<file path="src/rtl/vga_timing_pkg.sv">
// Default 640x480@60 Hz timing constants and the shared coordinate type
// for the VGA raster generator and its axis counters.
package vga_timing_pkg;

    localparam int COORD_W = 11;
    typedef logic [COORD_W-1:0] coord_t;

    function automatic int axis_total(input int active, input int fp,
                                      input int sync, input int bp);
        return active + fp + sync + bp;
    endfunction

    localparam int DEF_CLK_DIV  = 4;
    localparam int DEF_H_ACTIVE = 640;
    localparam int DEF_H_FP     = 16;
    localparam int DEF_H_SYNC   = 96;
    localparam int DEF_H_BP     = 48;
    localparam int DEF_V_ACTIVE = 480;
    localparam int DEF_V_FP     = 10;
    localparam int DEF_V_SYNC   = 2;
    localparam int DEF_V_BP     = 33;

    localparam int DEF_H_TOTAL = axis_total(DEF_H_ACTIVE, DEF_H_FP, DEF_H_SYNC, DEF_H_BP);
    localparam int DEF_V_TOTAL = axis_total(DEF_V_ACTIVE, DEF_V_FP, DEF_V_SYNC, DEF_V_BP);

    localparam int DEF_H_SYNC_START = DEF_H_ACTIVE + DEF_H_FP;
    localparam int DEF_H_SYNC_END   = DEF_H_SYNC_START + DEF_H_SYNC - 1;
    localparam int DEF_V_SYNC_START = DEF_V_ACTIVE + DEF_V_FP;
    localparam int DEF_V_SYNC_END   = DEF_V_SYNC_START + DEF_V_SYNC - 1;

endpackage

</file>
<file path="src/rtl/vga_axis_counter.sv">
// One raster axis: wrapping position counter with registered blank and sync
// flags derived from the next count, plus a combinational end-of-axis wrap.
module vga_axis_counter
    import vga_timing_pkg::*;
#(
    parameter int ACTIVE   = DEF_H_ACTIVE,
    parameter int FP       = DEF_H_FP,
    parameter int SYNC     = DEF_H_SYNC,
    parameter int BP       = DEF_H_BP,
    parameter bit SYNC_POL = 1'b0
) (
    input  logic               clk,
    input  logic               rst_n,
    input  logic               step,
    output logic [COORD_W-1:0] count,
    output logic               blank,
    output logic               sync,
    output logic               wrap
);

    localparam int TOTAL      = axis_total(ACTIVE, FP, SYNC, BP);
    localparam int SYNC_START = ACTIVE + FP;
    localparam int SYNC_END   = ACTIVE + FP + SYNC - 1;

    coord_t count_q, count_d;
    logic   blank_q, blank_d;
    logic   sync_q, sync_d;

    // Flags look at count_d so they move on the same edge as the count.
    always_comb begin
        wrap    = step && (count_q == coord_t'(TOTAL - 1));
        count_d = count_q;
        if (step) begin
            count_d = wrap ? '0 : count_q + 1'b1;
        end
        blank_d = (count_d >= coord_t'(ACTIVE));
        sync_d  = ((count_d >= coord_t'(SYNC_START)) && (count_d <= coord_t'(SYNC_END)))
                  ? SYNC_POL : ~SYNC_POL;
    end

    always_ff @(posedge clk or negedge rst_n) begin
        if (!rst_n) begin
            count_q <= '0;
            blank_q <= 1'b0;
            sync_q  <= ~SYNC_POL;
        end else begin
            count_q <= count_d;
            blank_q <= blank_d;
            sync_q  <= sync_d;
        end
    end

    assign count = count_q;
    assign blank = blank_q;
    assign sync  = sync_q;

endmodule

</file>
<file path="src/rtl/vga_timing_gen.sv">
// VGA raster timing generator: pixel-rate divider feeding horizontal and
// vertical axis counters, with a pixel strobe and a frame-start pulse.
module vga_timing_gen
    import vga_timing_pkg::*;
#(
    parameter int CLK_DIV  = DEF_CLK_DIV,
    parameter int H_ACTIVE = DEF_H_ACTIVE,
    parameter int H_FP     = DEF_H_FP,
    parameter int H_SYNC   = DEF_H_SYNC,
    parameter int H_BP     = DEF_H_BP,
    parameter int V_ACTIVE = DEF_V_ACTIVE,
    parameter int V_FP     = DEF_V_FP,
    parameter int V_SYNC   = DEF_V_SYNC,
    parameter int V_BP     = DEF_V_BP,
    parameter bit SYNC_POL = 1'b0
) (
    input  logic               CLK_100MHz,
    input  logic               Reset,
    input  logic               Enable,
    output logic               HS,
    output logic               VS,
    output logic               HBlank,
    output logic               VBlank,
    output logic [COORD_W-1:0] CurrentX,
    output logic [COORD_W-1:0] CurrentY,
    output logic               PixelTick,
    output logic               FrameStart
);

    localparam int H_TOTAL = axis_total(H_ACTIVE, H_FP, H_SYNC, H_BP);
    localparam int V_TOTAL = axis_total(V_ACTIVE, V_FP, V_SYNC, V_BP);
    localparam int DIV_W   = (CLK_DIV > 1) ? $clog2(CLK_DIV) : 1;
    localparam logic [DIV_W-1:0] DIV_LAST = DIV_W'(CLK_DIV - 1);

    if (H_TOTAL >= 2048) begin : g_h_total_check
        $error("vga_timing_gen: H_TOTAL must stay below 2048");
    end
    if (V_TOTAL >= 2048) begin : g_v_total_check
        $error("vga_timing_gen: V_TOTAL must stay below 2048");
    end
    if (CLK_DIV < 1) begin : g_clk_div_check
        $error("vga_timing_gen: CLK_DIV must be at least 1");
    end

    logic [DIV_W-1:0] div_q, div_d;
    logic             tick;
    logic             pixel_tick_q, pixel_tick_d;
    logic             frame_start_q, frame_start_d;
    logic             h_wrap, v_wrap;

    // Divider holds its phase while disabled so resume neither skips nor repeats.
    always_comb begin
        tick          = Enable && (div_q == DIV_LAST);
        div_d         = div_q;
        if (Enable) begin
            div_d = (div_q == DIV_LAST) ? '0 : div_q + 1'b1;
        end
        pixel_tick_d  = tick;
        frame_start_d = v_wrap;
    end

    always_ff @(posedge CLK_100MHz or negedge Reset) begin
        if (!Reset) begin
            div_q         <= '0;
            pixel_tick_q  <= 1'b0;
            frame_start_q <= 1'b0;
        end else begin
            div_q         <= div_d;
            pixel_tick_q  <= pixel_tick_d;
            frame_start_q <= frame_start_d;
        end
    end

    vga_axis_counter #(
        .ACTIVE   (H_ACTIVE),
        .FP       (H_FP),
        .SYNC     (H_SYNC),
        .BP       (H_BP),
        .SYNC_POL (SYNC_POL)
    ) u_h_axis (
        .clk   (CLK_100MHz),
        .rst_n (Reset),
        .step  (tick),
        .count (CurrentX),
        .blank (HBlank),
        .sync  (HS),
        .wrap  (h_wrap)
    );

    // Stepping on the horizontal wrap keeps VS and Y changes line-aligned.
    vga_axis_counter #(
        .ACTIVE   (V_ACTIVE),
        .FP       (V_FP),
        .SYNC     (V_SYNC),
        .BP       (V_BP),
        .SYNC_POL (SYNC_POL)
    ) u_v_axis (
        .clk   (CLK_100MHz),
        .rst_n (Reset),
        .step  (h_wrap),
        .count (CurrentY),
        .blank (VBlank),
        .sync  (VS),
        .wrap  (v_wrap)
    );

    assign PixelTick  = pixel_tick_q;
    assign FrameStart = frame_start_q;

endmodule

</file>
<file path="config.mk">
export PLATFORM = ihp-sg13g2
export DESIGN_NAME = vga_timing_gen
export DESIGN_NICKNAME = d
export VERILOG_FILES = /design/src/rtl/vga_timing_pkg.sv /design/src/rtl/vga_axis_counter.sv /design/src/rtl/vga_timing_gen.sv
export SDC_FILE = /design/constraint.sdc
export NUM_CORES = 1
export LEC_CHECK = 0
export ABC_AREA = 1
export BUFFER_PORTS_ARGS = -buffer_cell sg13g2_buf_2
export CORE_UTILIZATION = 54
export DETAILED_ROUTE_END_ITERATION = 8
export GPL_TIMING_DRIVEN = 0
export PLACE_DENSITY = 0.78
export SLEW_MARGIN = 30
export SYNTH_ARGS = -nofsm -noshare
export SYNTH_HDL_FRONTEND = slang
export SYNTH_SLANG_ARGS = --single-unit
</file>
<file path="constraint.sdc">
create_clock -name CLK_100MHz -period 1.6 [get_ports CLK_100MHz]
set_input_delay 0.16 -clock CLK_100MHz [delete_from_list [all_inputs] [get_ports CLK_100MHz]]
set_output_delay 0.16 -clock CLK_100MHz [all_outputs]
set_load 0.1 [all_outputs]
</file>
## Yosys cells after proc, flatten, opt, wreduce, memory -nomap -nowiden

Cells that the tools add are included.

| word-level totals | value |
|---|---|
| RAM bits | 0 |
| bits in latches | 0 |
| memories kept | 0 |
| input bits | 3 |
| bits in registers | 30 |
| output and inout bits | 28 |
| word-level logic and storage cells | 33 |
| ROM bits | 0 |

| operators by class | value |
|---|---|
| muxes and demuxes | 7 |
| equality and inequality tests | 3 |
| bitwise operators | 0 |
| multipliers | 0 |
| $add $sub $neg | 3 |
| divide/modulo/power cells | 0 |
| shifts and indexed selects | 0 |
| magnitude comparators | 6 |
| reduce and logical (&&, ||, !) cells | 5 |

Operators by type and width:

| kind | count |
|---|---|
| $mux W11 | 4 |
| $add A11 B1 Y11 const B | 2 |
| $eq A11 B10 Y1 const B | 2 |
| $ge A11 B10 Y1 const B | 2 |
| $ge A11 B9 Y1 const B | 2 |
| $le A11 B10 Y1 const B | 1 |
| $le A11 B9 Y1 const B | 1 |
| $logic_and A1 B1 Y1 | 5 |
| $add A2 B1 Y2 const B | 1 |
| $eq A2 B2 Y1 const B | 1 |
| $mux W1 | 2 |
| $mux W2 | 1 |

## Logic depth before layout (Yosys ltp)

| depth | value |
|---|---|
| word-level depth | 9 |
| gate-level depth with buffers | 13 |
| mapped depth without buffers | 13 |

## Cells and area by module

From an unflattened synthesis, not the netlist that was laid out.

| unflattened totals | value |
|---|---|
| cells, all modules | 162 |
| area, all modules | 2,625.4 µm² |

By module, submodules not included:

| module | cells each | instances | area an instance (µm²) | sequential area each (µm²) |
|---|---|---|---|---|
| vga_axis_counter at u_v_axis | 77 | 1 | 1,193.9 | 636.9 |
| vga_axis_counter at u_h_axis | 77 | 1 | 1,186.6 | 636.9 |
| vga_timing_gen | 8 | 1 | 244.9 | 196.0 |

## Worst setup path after synthesis

No wires, ideal clock.

| path | value |
|---|---|
| path kind | register to register |
| from | register u_h_axis.count_q[0] (netlist: u_h_axis.count[0]) |
| to | register u_v_axis.sync_q (netlist: u_v_axis.sync) |
| buffers on the path | 0 |
| required time | 1,480 ps |
| data arrival time | 1,726 ps |
| setup time | 120 ps |
| cell stages (with the launch flop) | 11 |
| path slack | -246 ps |
| path through | dfrbpq_1 > inv_1 > nor3_2 > nand4_1 > nor3_2 > nand4_1 > nor3_2 > nand4_1 > nand3_1 > nand2_2 > nor2b_1 |

| between the ends | value |
|---|---|
| word-level cells in the longest chain between the ends | 8 |
| elaborated cells between the ends (all ways) | 9 |
| classes of those cells | order compare (2); eq/ne (1); mux (3); reduce/logical (3) |

RTL lines:

| what | line | RTL |
|---|---|---|
| from (decl) | vga_axis_counter.sv:25 | `coord_t count_q, count_d;` |
| from (signal assigned) | vga_axis_counter.sv:47 | `count_q <= count_d;` |
| $eq A11 B10 Y1 (*) | vga_axis_counter.sv:31 | `wrap = step && (count_q == coord_t'(TOTAL - 1));` |
| $logic_and A1 B1 Y1 (*) | vga_axis_counter.sv:31 |  |
| $logic_and A1 B1 Y1 | vga_axis_counter.sv:31 |  |
| $mux W11 | vga_axis_counter.sv:34 | `count_d = wrap ? '0 : count_q + 1'b1;` |
| $mux W11 (*) | vga_axis_counter.sv:33 | `if (step) begin` |
| $ge A11 B9 Y1 / $le A11 B9 Y1 (equally long branches) | vga_axis_counter.sv:37 | `sync_d = ((count_d >= coord_t'(SYNC_START)) && (count_d <= coord_t'(SYNC_END)))` |
| $logic_and A1 B1 Y1 (*) | vga_axis_counter.sv:37 |  |
| $mux W1 (*) | vga_axis_counter.sv:38 | `? SYNC_POL : ~SYNC_POL;` |
| to (signal assigned) | vga_axis_counter.sv:45 | `sync_q <= ~SYNC_POL;` |
| to (signal assigned) | vga_axis_counter.sv:49 | `sync_q <= sync_d;` |
| to (decl) | vga_axis_counter.sv:27 | `logic sync_q, sync_d;` |

Mark *: on every way between the ends. The rest lies on a longest branch, timed or not.
A chain may end at the register's enable or synchronous reset.

## Worst setup path in the final report

| path | value |
|---|---|
| from | register div_q[0] |
| to | register u_v_axis.sync_q (netlist: u_v_axis.sync) |

| between the ends | value |
|---|---|
| word-level cells in the longest chain between the ends | 9 |
| elaborated cells between the ends (all ways) | 10 |
| classes of those cells | order compare (2); eq/ne (1); mux (3); reduce/logical (4) |

RTL lines:

| what | line | RTL |
|---|---|---|
| from (decl) | vga_timing_gen.sv:45 | `logic [DIV_W-1:0] div_q, div_d;` |
| from (signal assigned) | vga_timing_gen.sv:68 | `div_q <= div_d;` |
| $eq A2 B2 Y1 (*) | vga_timing_gen.sv:53 | `tick = Enable && (div_q == DIV_LAST);` |
| $logic_and A1 B1 Y1 (*) | vga_timing_gen.sv:53 |  |
| $logic_and A1 B1 Y1 (*) | vga_axis_counter.sv:31 |  |
| $logic_and A1 B1 Y1 | vga_axis_counter.sv:31 |  |
| $mux W11 | vga_axis_counter.sv:34 |  |
| $mux W11 (*) | vga_axis_counter.sv:33 |  |
| $ge A11 B9 Y1 / $le A11 B9 Y1 (equally long branches) | vga_axis_counter.sv:37 |  |
| $logic_and A1 B1 Y1 (*) | vga_axis_counter.sv:37 |  |
| $mux W1 (*) | vga_axis_counter.sv:38 |  |

Marked as above.

==> out/metrics.cfg <==
[logic_synthesis]
synth_top_area_share_pct=58.7
ys_seq_elements=30
yosysMostFrequentCell=dfrbpq_1
synth_cells=141
yosysTopAreaCell=dfrbpq_1
ys_top_cells_by_area=dfrbpq_1, inv_1, xnor2_1, nor3_2, nor2_1
synth_commonest_cells=dfrbpq_1, inv_1, nor2_1
yosysWarnings=1
ys_seq_area_share_pct=58.7
ys.flop_type=dfrbpq_1
syn-num-nets=144
syn_area_per_cell_um2=17.8
syn_area_um2=2500
yosysUniqueCellTypes=21

[route]
routed_wirelength_mm=5.72
wl_per_cell_um=22.5
drc_errors=0
via_count=1428
ant_nets=0
drt_iter0_drc=122
dr.pass1.iters=4
routed_via_density=5.62

[clock_tree]
clkTransAtPathRegs_ns=0.06
cts_buffers=9
cts_root_buf=buf_2
clock_latency_ns=0.24
cts_buffer_depth=2
h-tree-depth=3
cts_tree=done
cts_num_sinks=30

[setup_path]
worstSetupStartpointType=flip-flop
critical_path_required_ns=1.73
crit_type=flip-flop to flip-flop
cpPeakStageDelay_ns=0.21
crit_chain=nand2_2 > nor3_2 > nand4_1 > nor3_2 > nand4_1 > buf_4 > nor3_2 > nand3_1 > nand2_1 > nand3_1 > nand2_2 > nor2b_1
slowest_stage=dfrbpq_2
path_common_cell=nor3_2
worstPathMaxFanout=3
end_kind=flip-flop
arrival_ns=1.81

[timing]
fin_ws_ns=-0.0835
drv_slew=0
fin_crit_sh_pct=105
final-setup-viol-count=7
whs_ns=0.101
tightest_slew_ns=0.227
drv_fanout=0
setup_tns_ns=-0.305
clock_skew_ns=0.0198
rsz0062_at_grt=true
max_freq_mhz=594
timing.final.crit_period_ns=1.68
finalHoldViolCount=0
slew_headroom_pct=91.0

[layout]
fin_util_pct=79.2
design_area_um2=3440
drive_gt1_share_pct=29.9
fin_nets=252
antenna_cells=0
layout.cells.non_filler=254
syn2layout_area_growth_pct=37.5

[power]
power_frac_seq_pct=58.7
clock_power_share_pct=16.5
finalPower_mw=2.05
p_int_mw=1.44
ir_drop_mv=6.50
switching_power_mw=0.606
swShare_pct=29.6
power_density_nw_per_um2=594
power.static_leakage_nw=81.3
pwr-share-comb_pct=24.8

[floorplanning]
core_area_um2=4350
io-pin-count=31
die-area_um2=10600
die_w_um=103
std_cell_rows=17
start_util_pct=57.6
n_tap_cell=0
die_y_um=103

[placement]
placed_cell_area_um2=2830
hpwl_mm=3.10
place.gp.congestion=0.491
port_buffers=30
dp_cells=176
dp_slack_ns=-0.147

[outcome]
violations=setup timing
status=complete, but fails checks

[min_path]
hp-class=primary input to flip-flop

[grt]
grt_pass1_wl_mm=6.87
grt_max_degree=9
overflow=0
antenna_found_initial=0
grtUsageTotal_pct=6.01
grt_pass1_vias=1114

[run]
cap_violations=0

## worst max-delay path: cells and delay by family, from the launching register on
kind / cells / cell delay [ns]
simple gates: 11 / 1.24
flops: 1 / 0.21
buf+inv: 1 / 0.13
## state kept, by name, indices dropped and copies added, names as in the netlist
name / cells
u_h_axis.count: 11
u_v_axis.count: 11
div_q: 2
FrameStart: 1
PixelTick: 1
u_h_axis.blank: 1
u_h_axis.sync: 1
u_v_axis.blank: 1
u_v_axis.sync: 1
## cells by family after synthesis
family | after synthesis | share of synthesized area (%)
AO/OA/AOI/OAI | 7 | 2.68
XOR/XNOR | 12 | 6.96
buffers and inverters | 26 | 5.80
flip-flops | 30 | 58.7
AND/OR/NAND/NOR | 66 | 25.9
## timing repair
action / 4_1_cts / 5_1_grt
setup buffers: 12 / 52
resized for setup: 1 / 7
endpoints found under the hold margin: 0 / 0
pin swaps: 9 / 12
hold buffers: 0 / 0
endpoints found under the setup margin: 6 / 9
## power groups by stage
stage	logic (mW)	registers, mW	clock network, mW
after global placement	0.388	1.20	0
after CTS	0.402	1.19	0.332
after global routing	0.537	1.21	0.374
final	0.507	1.20	0.337
after floorplan	0.0805	1.43	0
after detailed placement	0.395	1.21	0
## final cells by class
type                            instances  area (um^2)
Sequential cell                        30         1490
Multi-Input combinational cell         85          904
Inverter                               26          149
Clock inverter                          2         10.9
Clock buffer                           14          118
Timing Repair Buffer                   97          771
Fill cell                             166          905
## final timing paths
path	startpoint	end	slack (ns)	depth (start not counted)
max in group asynchronous	Reset	u_h_axis.blank	1.10	3
min in group asynchronous	Reset	u_v_axis.count[3]	0.41	3
setup / recovery	div_q[0]	u_v_axis.sync	-0.08	12
setup reg to reg	div_q[0]	u_v_axis.sync	-0.08	12
hold / removal	Enable	div_q[0]	0.10	2
hold reg to reg	div_q[1]	div_q[1]	0.29	1
## per-layer routing
metal	routed length, um	vias up	GRT usage [%]
Metal1	-	696	-
Metal2	3080	660	16.6
Metal3	2230	72	8.52
Metal4	398	0	0
Metal5	0	-	0
## layout by cell type, fill, tap and decap left out
master and n:
a21oi_1 6, buf_2 42, nand3_1 5, nand3b_1 1
a21o_1 1, xnor2_1 8, nand2_1 9, nand4_1 9
nand2b_1 3, nor2_2 2, nor2b_1 4, nor3_2 8
nor3_1 3, buf_1 68, buf_4 1, nor2_1 13
nand2_2 5, dfrbpq_1 18, dfrbpq_2 12, inv_2 4
nor2b_2 2, xor2_1 4, inv_1 24, and3_1 1
nor4_1 1
(Power assumes the default switching activity.)
